===== src/rtl/calc_pkg.sv =====
// Shared definitions for the N-digit calculator core: key op codes,
// controller state encoding and the DIGITS-derived magnitude limit.
package calc_pkg;

    // Operator key codes as they arrive on the op port
    typedef enum logic [2:0] {
        OP_ADD     = 3'd0,
        OP_SUB     = 3'd1,
        OP_MUL     = 3'd2,
        OP_DIV     = 3'd3,
        OP_EQ      = 3'd4,
        OP_MPLUS   = 3'd5,
        OP_MRECALL = 3'd6,
        OP_MCLEAR  = 3'd7
    } op_t;

    // Controller states, visible on the debug state port
    typedef enum logic [1:0] {
        ST_ENTRY    = 2'd0,
        ST_OPE      = 2'd1,
        ST_DIV_BUSY = 2'd2,
        ST_HALT     = 2'd3
    } state_t;

    // Largest magnitude representable with the given number of decimal digits
    function automatic int calc_max(input int digits);
        int m;
        m = 1;
        for (int i = 0; i < digits; i++) begin
            m = m * 10;
        end
        return m - 1;
    endfunction

endpackage


===== src/rtl/calc_seq_div.sv =====
// Unsigned restoring divider, one quotient bit per clock.
// A start pulse loads the operands and performs the first step in the same
// cycle, so done pulses exactly W cycles after the start cycle. The quotient
// holds until the next start; abort cancels a running division.
module calc_seq_div #(
    parameter int W = 11
) (
    input  logic         clk,
    input  logic         reset,
    input  logic         start,
    input  logic         abort,
    input  logic [W-1:0] dividend,
    input  logic [W-1:0] divisor,
    output logic [W-1:0] quotient,
    output logic         done
);

    localparam int CW = $clog2(W + 1);

    logic [W-1:0]  rem_reg;
    logic [W-1:0]  quot_reg;
    logic [W-1:0]  dvsr_reg;
    logic [CW-1:0] cnt_reg;
    logic          done_reg;

    logic [W-1:0]  rem_in;
    logic [W-1:0]  quot_in;
    logic [W-1:0]  dvsr_in;
    logic [W:0]    shifted;
    logic [W:0]    trial;
    logic [W-1:0]  rem_step;
    logic [W-1:0]  quot_step;

    // One restoring step: shift in the next dividend bit, subtract if it fits
    always_comb begin
        rem_in  = start ? '0 : rem_reg;
        quot_in = start ? dividend : quot_reg;
        dvsr_in = start ? divisor : dvsr_reg;
        shifted = {rem_in, quot_in[W-1]};
        trial   = shifted - {1'b0, dvsr_in};
        if (!trial[W]) begin
            rem_step  = trial[W-1:0];
            quot_step = (quot_in << 1) | W'(1);
        end else begin
            rem_step  = shifted[W-1:0];
            quot_step = quot_in << 1;
        end
    end

    // Iteration counter and partial remainder/quotient registers
    always_ff @(posedge clk or negedge reset) begin
        if (!reset) begin
            rem_reg  <= '0;
            quot_reg <= '0;
            dvsr_reg <= '0;
            cnt_reg  <= '0;
            done_reg <= 1'b0;
        end else if (abort) begin
            cnt_reg  <= '0;
            done_reg <= 1'b0;
        end else if (start) begin
            rem_reg  <= rem_step;
            quot_reg <= quot_step;
            dvsr_reg <= divisor;
            cnt_reg  <= CW'(W - 1);
            done_reg <= (W == 1);
        end else if (cnt_reg != '0) begin
            rem_reg  <= rem_step;
            quot_reg <= quot_step;
            cnt_reg  <= cnt_reg - CW'(1);
            done_reg <= (cnt_reg == CW'(1));
        end else begin
            done_reg <= 1'b0;
        end
    end

    assign quotient = quot_reg;
    assign done     = done_reg;

endmodule


===== src/rtl/calc_core_n.sv =====
// N-digit signed decimal calculator core. Chains ADD/SUB/MUL/DIV/EQ on
// single-cycle key pulses; DIV runs on calc_seq_div while busy is high.
// Display is sign + binary magnitude, combinational from the registers.
// Optional memory register (MPLUS/MRECALL/MCLEAR) is enabled by defining
// the macro CALC_MEM_EN; without it op codes 5..7 are ignored.
module calc_core_n
    import calc_pkg::*;
#(
    parameter int DIGITS = 3,
    parameter int ACC_W  = 12
) (
    input  logic             clk,
    input  logic             reset,
    input  logic             digit_valid,
    input  logic [3:0]       digit,
    input  logic             op_valid,
    input  logic [2:0]       op,
    input  logic             ce,
    input  logic             ac,
    output logic [ACC_W-2:0] out_mag,
    output logic             out_neg,
    output logic             overflow,
    output logic             busy,
    output logic [1:0]       state
);

    localparam int W     = ACC_W - 1;
    localparam int CW    = $clog2(DIGITS + 1);
    localparam int MAX_I = calc_max(DIGITS);
    localparam logic signed [2*ACC_W-1:0] MAX_W = (2*ACC_W)'(MAX_I);

    state_t                   state_reg, state_next;
    logic signed [ACC_W-1:0]  rega_reg, rega_next;
    logic signed [ACC_W-1:0]  regb_reg, regb_next;
    logic [CW-1:0]            count_reg, count_next;
    op_t                      pend_reg, pend_next;
    logic                     div_neg_reg, div_neg_next;
`ifdef CALC_MEM_EN
    logic signed [ACC_W-1:0]  mem_reg, mem_next;
    logic signed [ACC_W-1:0]  disp_val;
    logic signed [2*ACC_W-1:0] mem_sum;
    logic                     mem_ovf;
`endif

    logic                     digit_ok;
    logic                     op_arith;
    logic signed [ACC_W-1:0]  digit_ext;
    logic signed [ACC_W-1:0]  rega_shift;
    logic signed [2*ACC_W-1:0] a_w, b_w, arith_res;
    logic                     arith_ovf;
    logic [W-1:0]             rega_mag, regb_mag;
    logic signed [ACC_W-1:0]  quot_ext;
    logic                     div_start;
    logic [W-1:0]             div_quot;
    logic                     div_done;

    assign digit_ok   = digit_valid && (digit <= 4'd9);
    assign op_arith   = (op <= 3'd4);
    assign digit_ext  = {{(ACC_W-4){1'b0}}, digit};
    assign rega_shift = (rega_reg <<< 3) + (rega_reg <<< 1) + digit_ext;
    assign a_w        = {{ACC_W{rega_reg[ACC_W-1]}}, rega_reg};
    assign b_w        = {{ACC_W{regb_reg[ACC_W-1]}}, regb_reg};
    assign rega_mag   = W'(rega_reg[ACC_W-1] ? -rega_reg : rega_reg);
    assign regb_mag   = W'(regb_reg[ACC_W-1] ? -regb_reg : regb_reg);
    assign quot_ext   = {1'b0, div_quot};

    // Single-cycle arithmetic at double width so the range check never wraps
    always_comb begin
        case (pend_reg)
            OP_SUB:  arith_res = b_w - a_w;
            OP_MUL:  arith_res = b_w * a_w;
            default: arith_res = b_w + a_w;
        endcase
        arith_ovf = (arith_res > MAX_W) || (arith_res < -MAX_W);
    end

`ifdef CALC_MEM_EN
    // Memory accumulate uses whatever the display currently shows
    always_comb begin
        disp_val = (state_reg == ST_ENTRY) ? rega_reg : regb_reg;
        mem_sum  = {{ACC_W{mem_reg[ACC_W-1]}}, mem_reg}
                 + {{ACC_W{disp_val[ACC_W-1]}}, disp_val};
        mem_ovf  = (mem_sum > MAX_W) || (mem_sum < -MAX_W);
    end
`endif

    // Divider works on magnitudes; the core re-applies the sign on completion
    calc_seq_div #(
        .W(W)
    ) u_div (
        .clk      (clk),
        .reset    (reset),
        .start    (div_start),
        .abort    (ac),
        .dividend (regb_mag),
        .divisor  (rega_mag),
        .quotient (div_quot),
        .done     (div_done)
    );

    // Controller registers
    always_ff @(posedge clk or negedge reset) begin
        if (!reset) begin
            state_reg   <= ST_ENTRY;
            rega_reg    <= '0;
            regb_reg    <= '0;
            count_reg   <= '0;
            pend_reg    <= OP_ADD;
            div_neg_reg <= 1'b0;
`ifdef CALC_MEM_EN
            mem_reg     <= '0;
`endif
        end else begin
            state_reg   <= state_next;
            rega_reg    <= rega_next;
            regb_reg    <= regb_next;
            count_reg   <= count_next;
            pend_reg    <= pend_next;
            div_neg_reg <= div_neg_next;
`ifdef CALC_MEM_EN
            mem_reg     <= mem_next;
`endif
        end
    end

    // Next-state logic; key priority is ac > ce > op > digit
    always_comb begin
        state_next   = state_reg;
        rega_next    = rega_reg;
        regb_next    = regb_reg;
        count_next   = count_reg;
        pend_next    = pend_reg;
        div_neg_next = div_neg_reg;
        div_start    = 1'b0;
`ifdef CALC_MEM_EN
        mem_next     = mem_reg;
`endif
        if (ac) begin
            state_next   = ST_ENTRY;
            rega_next    = '0;
            regb_next    = '0;
            count_next   = '0;
            pend_next    = OP_ADD;
            div_neg_next = 1'b0;
        end else begin
            case (state_reg)
                ST_ENTRY: begin
                    if (ce) begin
                        rega_next  = '0;
                        count_next = '0;
                    end else if (op_valid) begin
                        if (op_arith) begin
                            pend_next = op_t'(op);
                            if (pend_reg == OP_DIV) begin
                                if (rega_reg == '0) begin
                                    state_next = ST_HALT;
                                end else begin
                                    div_start    = 1'b1;
                                    div_neg_next = regb_reg[ACC_W-1] ^ rega_reg[ACC_W-1];
                                    state_next   = ST_DIV_BUSY;
                                end
                            end else if (pend_reg == OP_EQ) begin
                                regb_next  = rega_reg;
                                state_next = ST_OPE;
                            end else if (arith_ovf) begin
                                state_next = ST_HALT;
                            end else begin
                                regb_next  = arith_res[ACC_W-1:0];
                                state_next = ST_OPE;
                            end
                        end
                    end else if (digit_ok && (count_reg < CW'(DIGITS))) begin
                        rega_next  = rega_shift;
                        count_next = count_reg + CW'(1);
                    end
                end
                ST_OPE: begin
                    if (ce) begin
                        // clear-entry has nothing to clear while showing a result
                    end else if (op_valid) begin
                        if (op_arith) begin
                            pend_next = op_t'(op);
                        end
                    end else if (digit_ok) begin
                        rega_next  = digit_ext;
                        count_next = CW'(1);
                        state_next = ST_ENTRY;
                        if (pend_reg == OP_EQ) begin
                            regb_next = '0;
                            pend_next = OP_ADD;
                        end
                    end
                end
                ST_DIV_BUSY: begin
                    if (div_done) begin
                        regb_next  = div_neg_reg ? -quot_ext : quot_ext;
                        state_next = ST_OPE;
                    end
                end
                ST_HALT: begin
                    if (ce) begin
                        state_next   = ST_ENTRY;
                        rega_next    = '0;
                        regb_next    = '0;
                        count_next   = '0;
                        pend_next    = OP_ADD;
                        div_neg_next = 1'b0;
                    end
                end
                default: begin
                    state_next = ST_ENTRY;
                end
            endcase
`ifdef CALC_MEM_EN
            if (!ce && op_valid && !op_arith &&
                (state_reg == ST_ENTRY || state_reg == ST_OPE)) begin
                case (op_t'(op))
                    OP_MPLUS: begin
                        if (mem_ovf) begin
                            state_next = ST_HALT;
                        end else begin
                            mem_next = mem_sum[ACC_W-1:0];
                        end
                    end
                    OP_MRECALL: begin
                        rega_next  = mem_reg;
                        count_next = CW'(DIGITS);
                        state_next = ST_ENTRY;
                    end
                    OP_MCLEAR: begin
                        mem_next = '0;
                    end
                    default: begin
                    end
                endcase
            end
`endif
        end
    end

    // Display: entry operand while typing, signed result otherwise, blank on halt
    always_comb begin
        out_mag = '0;
        out_neg = 1'b0;
        case (state_reg)
            ST_ENTRY: begin
                out_mag = rega_mag;
                // a recalled memory value may be negative
                out_neg = rega_reg[ACC_W-1];
            end
            ST_HALT: begin
                out_mag = '0;
                out_neg = 1'b0;
            end
            default: begin
                out_mag = regb_mag;
                out_neg = regb_reg[ACC_W-1];
            end
        endcase
    end

    assign state    = state_reg;
    assign overflow = (state_reg == ST_HALT);
    assign busy     = (state_reg == ST_DIV_BUSY);

endmodule


===== config.mk =====
export PLATFORM = asap7
export DESIGN_NAME = calc_core_n
export DESIGN_NICKNAME = d
export VERILOG_FILES = /design/src/rtl/calc_pkg.sv /design/src/rtl/calc_seq_div.sv /design/src/rtl/calc_core_n.sv
export SDC_FILE = /design/constraint.sdc
export NUM_CORES = 1
export LEC_CHECK = 0
export ABC_AREA = 1
export ABC_CLOCK_PERIOD_IN_PS = 818
export BUFFER_PORTS_ARGS = -buffer_cell BUFx2_ASAP7_75t_R
export CORE_UTILIZATION = 42
export CORNER = BC
export CTS_BUF_LIST = BUFx4_ASAP7_75t_R
export CTS_CLUSTER_DIAMETER = 10
export DETAILED_ROUTE_END_ITERATION = 10
export PLACE_DENSITY_LB_ADDON = 0.05
export SLEW_MARGIN = 20
export SYNTH_ARGS = -nofsm -noshare
export SYNTH_HDL_FRONTEND = slang
export SYNTH_HIERARCHICAL = 1
export SYNTH_MINIMUM_KEEP_SIZE = 0
export SYNTH_SLANG_ARGS = --single-unit
export TNS_END_PERCENT = 50

===== constraint.sdc =====
# times in ps, capacitances in fF
create_clock -name clk -period 818 [get_ports clk]
set_input_delay 81.8 -clock clk [delete_from_list [all_inputs] [get_ports clk]]
set_output_delay 81.8 -clock clk [all_outputs]
set_load 5 [all_outputs]

### Yosys cells after proc, flatten, opt, wreduce, memory -nomap -nowiden

Cells that the tools add are included.

* add/subtract/negate cells: 10
* multipliers: 1
* magnitude comparators: 5
* equal/unequal tests: 25
* muxes and demuxes: 90
* bitwise gates (word level): 2
* reduce and logical (&&, ||, !) cells: 16

Operators by type and width (number)
* 2-to-1 mux 12 bit: 21
* 2-to-1 mux 11 bit: 10
* one-hot mux 12 bit (4 select lines): 1
* one-hot mux 24 bit (2 select lines): 1
* 2-to-1 mux 2 bit: 19
* one-hot mux 12 bit (3 select lines): 1
* inequality test 3 bit, second input constant: 11
* 2-to-1 mux 3 bit: 9
* greater-than comparator 24 x 11 -> 1 bit, second input constant: 1
* < comparator 24 x 11 -> 1 bit, second input constant: 1
* multiplier 12 x 12 -> 24 bit: 1
* negator 11 bit: 2
* one-hot mux 11 bit (2 select lines): 1
* AND reduction 7 bit: 3
* inequality test 4 bit, second input constant: 5
* 2-to-1 mux 1 bit: 19
* adder 12 x 12 -> 13 bit: 1
* subtractor 12 x 12 -> 13 bit: 1
* adder 12 bit: 1
* adder 12 x 5 -> 12 bit: 1
* logical NOT 12 bit: 1
* 2-to-1 mux 4 bit: 3
* negator 11 -> 12 bit: 1
* subtractor 12 x 11 -> 12 bit: 1
* other kinds (27): 33

* bits in registers: 70
* output and inout bits: 16
* word-level logic and storage cells: 160

### Depth between registers and ports, before layout

Gate-level depths: netlist (run 1).

* depth after elaboration: 13
* gate-level depth with buffers: 34
* mapped depth without buffers: 31

### By module

The synthesis (run 1) kept the hierarchy.

Modules (own cells, without submodules)
* calc_core_n: instances 1, cells an instance 1436, area each 156.531 um2, sequential area each 12.131 um2
* calc_seq_div: instances 1, cells an instance 357, area each 44.265 um2, sequential area each 14.405 um2

### Worst setup path before layout (run 1)

No wires, ideal clock.

* kind: flip-flop to flip-flop
* start: register regb_reg[11]
* end: register regb_reg[3]
* arrival time: 680.3 ps
* slack: 122.6 ps
* stages on the path, launching flop included: 30
* clock period less this slack: 695.4 ps
* cells stage by stage: DFFASRHQNx1 > BUFx6f > BUFx2 > BUFx2 > NOR2x1 > XOR2x2 > AO22x1 > FAx1 > BUFx2 > INVx1 > FAx1 > INVx1 > FAx1 > INVx1 > FAx1 > NOR2x1 > NOR2x1 > AND2x2 > AO21x1 > INVx1 > OAI21x1 > NOR2x1 > NAND3x1 > INVx1 > NAND3x1 > OAI21x1 > AOI21x1 > BUFx6f > OAI21x1 > NAND2x2

* longest elaborated chain between the ends: 6
* elaborated cells between the ends (all ways): 9
* those cells by class: add/sub: 2; mul: 1; order compare: 2; eq/ne: 1; mux: 1; reduce/logical: 2

RTL lines
* from (decl): line calc_core_n.sv:34 `logic signed [ACC_W-1:0] regb_reg, regb_next;`
* from (signal assigned): line calc_core_n.sv:116 `regb_reg <= regb_next;`
* multiplier 12 x 12 -> 24 bit (tied with other cells): line calc_core_n.sv:71 `OP_MUL: arith_res = b_w * a_w;`
* one-hot mux 24 bit (2 select lines) (*): line calc_core_n.sv:69 `case (pend_reg)`
* greater-than comparator 24 x 11 -> 1 bit / < comparator 24 x 11 -> 1 bit (equally long branches): line calc_core_n.sv:74 `arith_ovf = (arith_res > MAX_W) || (arith_res < -MAX_W);`
* logical OR 1 bit (*): line calc_core_n.sv:74
* inequality test 4 bit (no line) (*)
* AND reduction 11 bit (no line) (*)

Every way passes the cells marked *; elsewhere a longest branch is shown, timed or not.
A chain may end at the register's enable or synchronous reset.

### Final worst setup path (run 1)

* start: register regb_reg[6]
* end: register regb_reg[0]

Same word-level chain as after synthesis.

==> impl_metrics.json, run 1 <==
{
  "status": "finished, final reports clean",
  "nFillCells": 2645,
  "drtIter0Drc": 253,
  "cp_num_cells": 28,
  "yosys.area_share.simple_pct": 30.85,
  "r2r-start": "regb_reg[6]",
  "hold_buffers": 0,
  "drt-pass1-iter-count": 4,
  "clk_pin_slew_worst_paths_ps": 18,
  "hp-class": "flop to flop",
  "clock_sinks": 70,
  "p_leak_uw": 0.1363,
  "h-tree-depth": 3,
  "cts_resized": 0,
  "endpoint": "regb_reg[0]",
  "ff_latch_area_um2": 26.54,
  "timing.fmax_mhz": 1319,
  "finalSetupViolCount": 0,
  "switching_share_pct": 55.69,
  "gp_congestion": 0.5828,
  "critPathMaxStageDelay_ps": 69,
  "crit_path_frequent_cell": "NAND2x1",
  "comb_power_share_pct": 82.5,
  "cts_tree": "done",
  "drive_gt1_share_pct": 23.79,
  "final_max_slew_viol_count": 0,
  "clockBufferDepth": 2,
  "clockPowerShare_pct": 4.6,
  "hold_viol_final": 0,
  "ir_drop_mv": 6.082,
  "critPathKind": "flop to flop",
  "rsz0062_at_grt": "no",
  "track_usage_pct": 10.62,
  "yosysWarningCount": 33,
  "rr_worst_depth": 28,
  "netlist_instances": 1793,
  "worstPathMaxFanout": 12,
  "finalPower_uw": 1796,
  "synth_cell_types": 45,
  "die_area_um2": 569.5,
  "crit_path_top_delay_cell": "OAI21x1",
  "cts_made_buffers": 9,
  "avgSynthCellArea_um2": 0.1120,
  "portBuffers": 28,
  "fin_nets": 1998,
  "coreArea_um2": 471.2,
  "wire_per_inst_um": 2.387,
  "period_minus_slack_ps": 758.2,
  "initial_core_util_pct": 42.61,
  "setup_tns_ps": 0,
  "worst_pin_slew_ps": 238.5,
  "hold_path_depth": 2,
  "multi_input_area_um2": 152.4,
  "end_kind": "flop",
  "grt_pass1_wl_um": 7484,
  "start_kind": "flop",
  "hpwl_um": 3911,
  "p_switching_uw": 1000,
  "synth_adder_area_share_pct": 12.77,
  "grt_pass1_vias": 13332,
  "dieHeight_um": 23.87,
  "clock_latency_ps": 50,
  "place_area_um2": 207.6,
  "grt_max_degree": 38,
  "synthArstFlopShare_pct": 100.0,
  "grt_overflow": 0,
  "vias": 14383,
  "p_seq_share_pct": 12.9,
  "p_int_uw": 795.8,
  "skew_ps": 3.163,
  "via_per_inst": 7.099,
  "worstPathRequired_ps": 863,
  "postCtsSetupRepairBufs": 0,
  "synth_comb_area_leader": "simple AND/OR/NAND/NOR gates",
  "crit_start": "regb_reg[6]",
  "drcViolationCount": 0,
  "post-route-period-util_pct": 92.69,
  "drtAntennaViolNets": 0,
  "finish.utilization_pct": 44.34,
  "synth_compound_area_share_pct": 21.00,
  "drv_cap": 0,
  "synth-xor-area-share_pct": 11.19,
  "cp.arrival_ps": 803,
  "die_x_um": 23.87,
  "ys.flop_type": "DFFASRHQNx1",
  "cts_root_buf": "BUFx4",
  "path_buf_inv": 3,
  "syn-cell-area_um2": 200.8,
  "crit_family": "adder cells",
  "regToRegEndpoint": "regb_reg[0]",
  "rows": 80,
  "max_slew_margin_pct": 25.47,
  "reg2reg_slack_ps": 60,
  "power-per-cell-area_nw_per_um2": 8596,
  "io_pins": 29,
  "n_antenna_cell": 0,
  "ys_seq_area_share_pct": 13.22,
  "area_growth_pct": 4.066,
  "drt-total-wl_um": 4836,
  "synth_seq_cells": 70,
  "design_area_um2": 209.0
}
power by group through the flow:
stage / clock, µW / sequential [µW] / combinational (µW)
floorplan: 0 / 211 / 1350
global placement: 0 / 235 / 1480
finish: 82.3 / 233 / 1480
CTS: 84.5 / 232 / 1490
global route: 88.8 / 236 / 1550
detailed placement: 0 / 235 / 1480
cell type report:
cell class                 instances  share of cell area [%]
multi-input combinational       1303                   72.93
sequential                        70                   12.70
inverter                         338                   7.187
timing repair buffer              70                   2.847
tap                              160                   2.233
tie                               70                   1.465
clock buffer                      10                  0.4884
clock inverter                     5                  0.1535
tightest hold or removal path: stages (launching register included):
cell and delay [ps]:
DFFASRHQNx1 43, AO21x1 13, OAI21x1 5
through the flow:
step | hold WS (ps) | std cells | setup slack (ps)
after floorplan | 45.76 | 1861 | 122.6
after global routing | 47.15 | 2026 | 31.08
after CTS | 44.73 | 2026 | 63.12
final | 47.52 | 2026 | 59.80
after detailed placement | 47.22 | 2011 | 68.48
after global placement | 47.63 | 2011 | 74.98
kinds of logic (layout without fill, tap and decap cells):
logic type / Yosys count / in the layout
DFF: 70 / 70
adders and majority gates: 127 / 127
xor gates and xnor gates: 140 / 140
AOI/OAI and AO/OA: 393 / 393
and+or+nand+nor: 643 / 643
buffers and inverters: 418 / 423
other: 2 / 70
metal layers:
| metal | routed length (µm) | GRT usage (%) | vias to the layer above |
|---|---|---|---|
| M1 | - | - | 5371 |
| M2 | 2032 | 26.08 | 8417 |
| M3 | 2502 | 22.77 | 556 |
| M4 | 269 | 1.694 | 39 |
| M5 | 32 | 0.6895 | 0 |
| M6 | 0 | 0 | 0 |
| M7 | 0 | 0 | - |
placed cells by master (no fill, tap or decap), types with 2 or more instances in the layout:
cell type	Yosys	layout
AND2x2	98	98
AND3x1	44	44
AO21x1	136	136
AO221x1	8	8
AO22x1	19	19
AO32x1	18	18
AOI211x1	2	2
AOI21x1	67	67
AOI22x1	5	5
BUFx2	65	28
BUFx3	2	38
BUFx4	1	10
BUFx6f	8	4
DFFASRHQNx1	70	70
FAx1	123	123
INVx1	328	328
INVx2	7	10
INVx3	2	4
MAJx2	4	4
NAND2x1	110	110
NAND2x2	14	14
NAND3x1	18	18
NAND3x2	10	10
NOR2x1	303	303
NOR2x2	13	13
NOR3x1	7	7
OA211x2	10	10
OA21x2	45	45
OA22x2	2	2
OAI21x1	79	79
OR2x2	12	12
OR4x1	9	9
TIEHIx1	2	70
XNOR2x2	18	18
XOR2x2	121	121
Yosys cell counts, types with 4 or more instances:
| cell type | number | share of area (%) |
|---|---|---|
| FAx1 | 123 | 13 |
| INVx1 | 328 | 7.1 |
| MAJx2 | 4 | 0.26 |
| NAND3x2 | 10 | 1.5 |
| OAI21x1 | 79 | 4.6 |
| AND3x1 | 44 | 1.9 |
| NOR2x1 | 303 | 13 |
| OR4x1 | 9 | 0.46 |
| XOR2x2 | 121 | 9.7 |
| AO221x1 | 8 | 0.58 |
| AOI21x1 | 67 | 3.9 |
| BUFx6f | 8 | 0.58 |
| NOR3x1 | 7 | 0.56 |
| NAND2x1 | 110 | 4.8 |
| XNOR2x2 | 18 | 1.4 |
| AO22x1 | 19 | 1.2 |
| DFFASRHQNx1 | 70 | 13 |
| NAND3x1 | 18 | 1.4 |
| AOI22x1 | 5 | 0.36 |
| AO21x1 | 136 | 5.9 |
| OR2x2 | 12 | 0.52 |
| BUFx2 | 65 | 2.4 |
| INVx2 | 7 | 0.20 |
| NAND2x2 | 14 | 1.0 |
| OA211x2 | 10 | 0.58 |
| AND2x2 | 98 | 4.3 |
| AO32x1 | 18 | 1.0 |
| OA21x2 | 45 | 2.3 |
| NOR2x2 | 13 | 0.94 |
worst min-delay path by stage:
stage | startpoint | end | slack, ps
5_1_grt | digit[0] | rega_reg[0] | 47
6_report | u_div/rem_reg[9] | u_div/rem_reg[9] | 48
2_1_floorplan | u_div/rem_reg[9] | u_div/rem_reg[9] | 46
4_1_cts | reset | u_div/rem_reg[6] | 45
3_5_place_dp | u_div/rem_reg[9] | u_div/rem_reg[9] | 47
3_3_place_gp | u_div/rem_reg[9] | u_div/rem_reg[9] | 48
Power figures use the tool's default switching activity.
==> run 2: changes to the inputs <==
Settings changed: CORE_UTILIZATION 42 to 50, TNS_END_PERCENT 50 to 30.
==> impl_metrics.json, run 2 (synthesized netlist as in run 1, its figures left out) <==
{
  "wire_per_inst_um": 2.227,
  "grt_pass1_vias": 13291,
  "start_kind": "flop",
  "skew_ps": 3.603,
  "clock_latency_ps": 50,
  "portBuffers": 28,
  "busiest_layer": "M2",
  "grt_max_degree": 55,
  "finalPower_uw": 1787,
  "crit_path_top_delay_cell": "DFFASRHQNx1",
  "rr_worst_depth": 29,
  "die_area_um2": 485.7,
  "use_m3_pct": 24.32,
  "clk_pin_slew_worst_paths_ps": 19,
  "hold_viol_final": 0,
  "via_per_inst": 7.135,
  "gr-usage-m4_pct": 1.686,
  "ir_drop_mv": 3.678,
  "r2r-start": "regb_reg[6]",
  "area_growth_pct": 3.848,
  "drt-total-wl_um": 4481,
  "max_slew_margin_pct": 37.79,
  "layout_commonest_cell": "INVx1",
  "final_cells": 2012,
  "layout_common_cells": "328 x INVx1, 303 x NOR2x1, 136 x AO21x1",
  "n_antenna_cell": 0,
  "h-tree-depth": 3,
  "final_max_slew_viol_count": 0,
  "use_m2_pct": 28.20,
  "hp-class": "primary input to async pin",
  "drv_cap": 0,
  "critPathMaxStageDelay_ps": 77,
  "regToRegEndpoint": "regb_reg[4]",
  "coreArea_um2": 393.8,
  "drtIter0Drc": 288,
  "nFillCells": 2271,
  "post-route-period-util_pct": 91.32,
  "power-per-cell-area_nw_per_um2": 8570,
  "dp.cells": 1996,
  "cts_made_buffers": 9,
  "clock_sinks": 70,
  "finalSetupViolCount": 0,
  "initial_core_util_pct": 50.99,
  "whs_ps": 37.29,
  "vias": 14355,
  "finish.utilization_pct": 52.95,
  "setup_tns_ps": 0,
  "path_buf_inv": 8,
  "die_x_um": 22.04,
  "end_kind": "flop",
  "drtAntennaViolNets": 0,
  "cts_root_buf": "BUFx4",
  "worstPathMaxFanout": 10,
  "io_pins": 29,
  "hold_buffers": 0,
  "gp_congestion": 0.5891,
  "worst_pin_slew_ps": 199.1,
  "ff_latch_area_um2": 26.54,
  "track_usage_pct": 11.50,
  "grt_overflow": 0,
  "cts_tree": "done",
  "hpwl_um": 3642,
  "status": "finished, final reports clean",
  "dieHeight_um": 22.04,
  "reg2reg_slack_ps": 71,
  "critPathKind": "flop to flop",
  "drt-pass1-iter-count": 4,
  "grt_pass1_wl_um": 7050,
  "multi_input_area_um2": 152.4,
  "rows": 73,
  "rsz0062_at_grt": "no",
  "drive_gt1_share_pct": 23.79,
  "timing.fmax_mhz": 1339,
  "cp.arrival_ps": 792,
  "p_leak_uw": 0.1362,
  "worstPathRequired_ps": 863,
  "postCtsSetupRepairBufs": 0,
  "fin_nets": 1997,
  "drcViolationCount": 0,
  "crit_family": "adder cells",
  "crit_path_frequent_cell": "INVx1",
  "clockBufferDepth": 2,
  "period_minus_slack_ps": 747.0,
  "cts_resized": 0
}
[run 2: changes by cell type in the layout (fill, tap and decap cells not counted)]
cell,previous run,this run
INVx5,0,1
BUFx4,10,9
BUFx3,38,37
INVx2,10,11
[run 2: layer usage]
metal  wire (µm)  vias up
M1             -     5374
M2          1784     8250
M3          2297      673
M4           338       58
M5            60        0
M6             0        0
M7             0        -
[run 2: how the worst max path moves through the flow]
stage / startpoint / endpoint / slack, ps / depth (start not counted)
finish: regb_reg[6] / regb_reg[4] / 71 / 29
global route: regb_reg[6] / state[1] / 48 / 29
CTS: regb_reg[6] / regb_reg[4] / 79 / 29
detailed placement: regb_reg[6] / regb_reg[2] / 82 / 29
global placement: regb_reg[6] / regb_reg[3] / 91 / 29
floorplan: regb_reg[11] / regb_reg[3] / 123 / 29
[run 2: power by group]
group          internal [µW]  switching, µW  total, µW
combinational            595            870       1470
clock                   30.0           51.8       81.8
sequential               170           70.2        240
total                    795            992       1790
[run 2: final cells by class]
cell class / count / area share (%)
clock buffer: 9 / 0.4405
clock inverter: 7 / 0.2307
inverter: 338 / 7.202
multi-input combinational: 1303 / 73.08
sequential: 70 / 12.73
tap: 146 / 2.042
tie: 70 / 1.468
timing repair buffer: 69 / 2.811
[run 2: worst register-to-register path, delay by kind of cell (launching register included)]
family / cells / stage delay [ps]
fa+ha+maj: 5 / 228
flops: 1 / 77
compound gates: 5 / 82
buf+inv: 8 / 143
simple gates: 10 / 174
xor+xnor: 1 / 38
[run 2: metrics by stage]
stage / setup WS [ps] / instance area [µm²]
2_1_floorplan: 122.6 / 203.8
3_3_place_gp: 90.77 / 207.1
3_5_place_dp: 82.36 / 207.1
4_1_cts: 78.71 / 208.5
5_1_grt: 47.84 / 208.5
6_report: 71.02 / 208.5
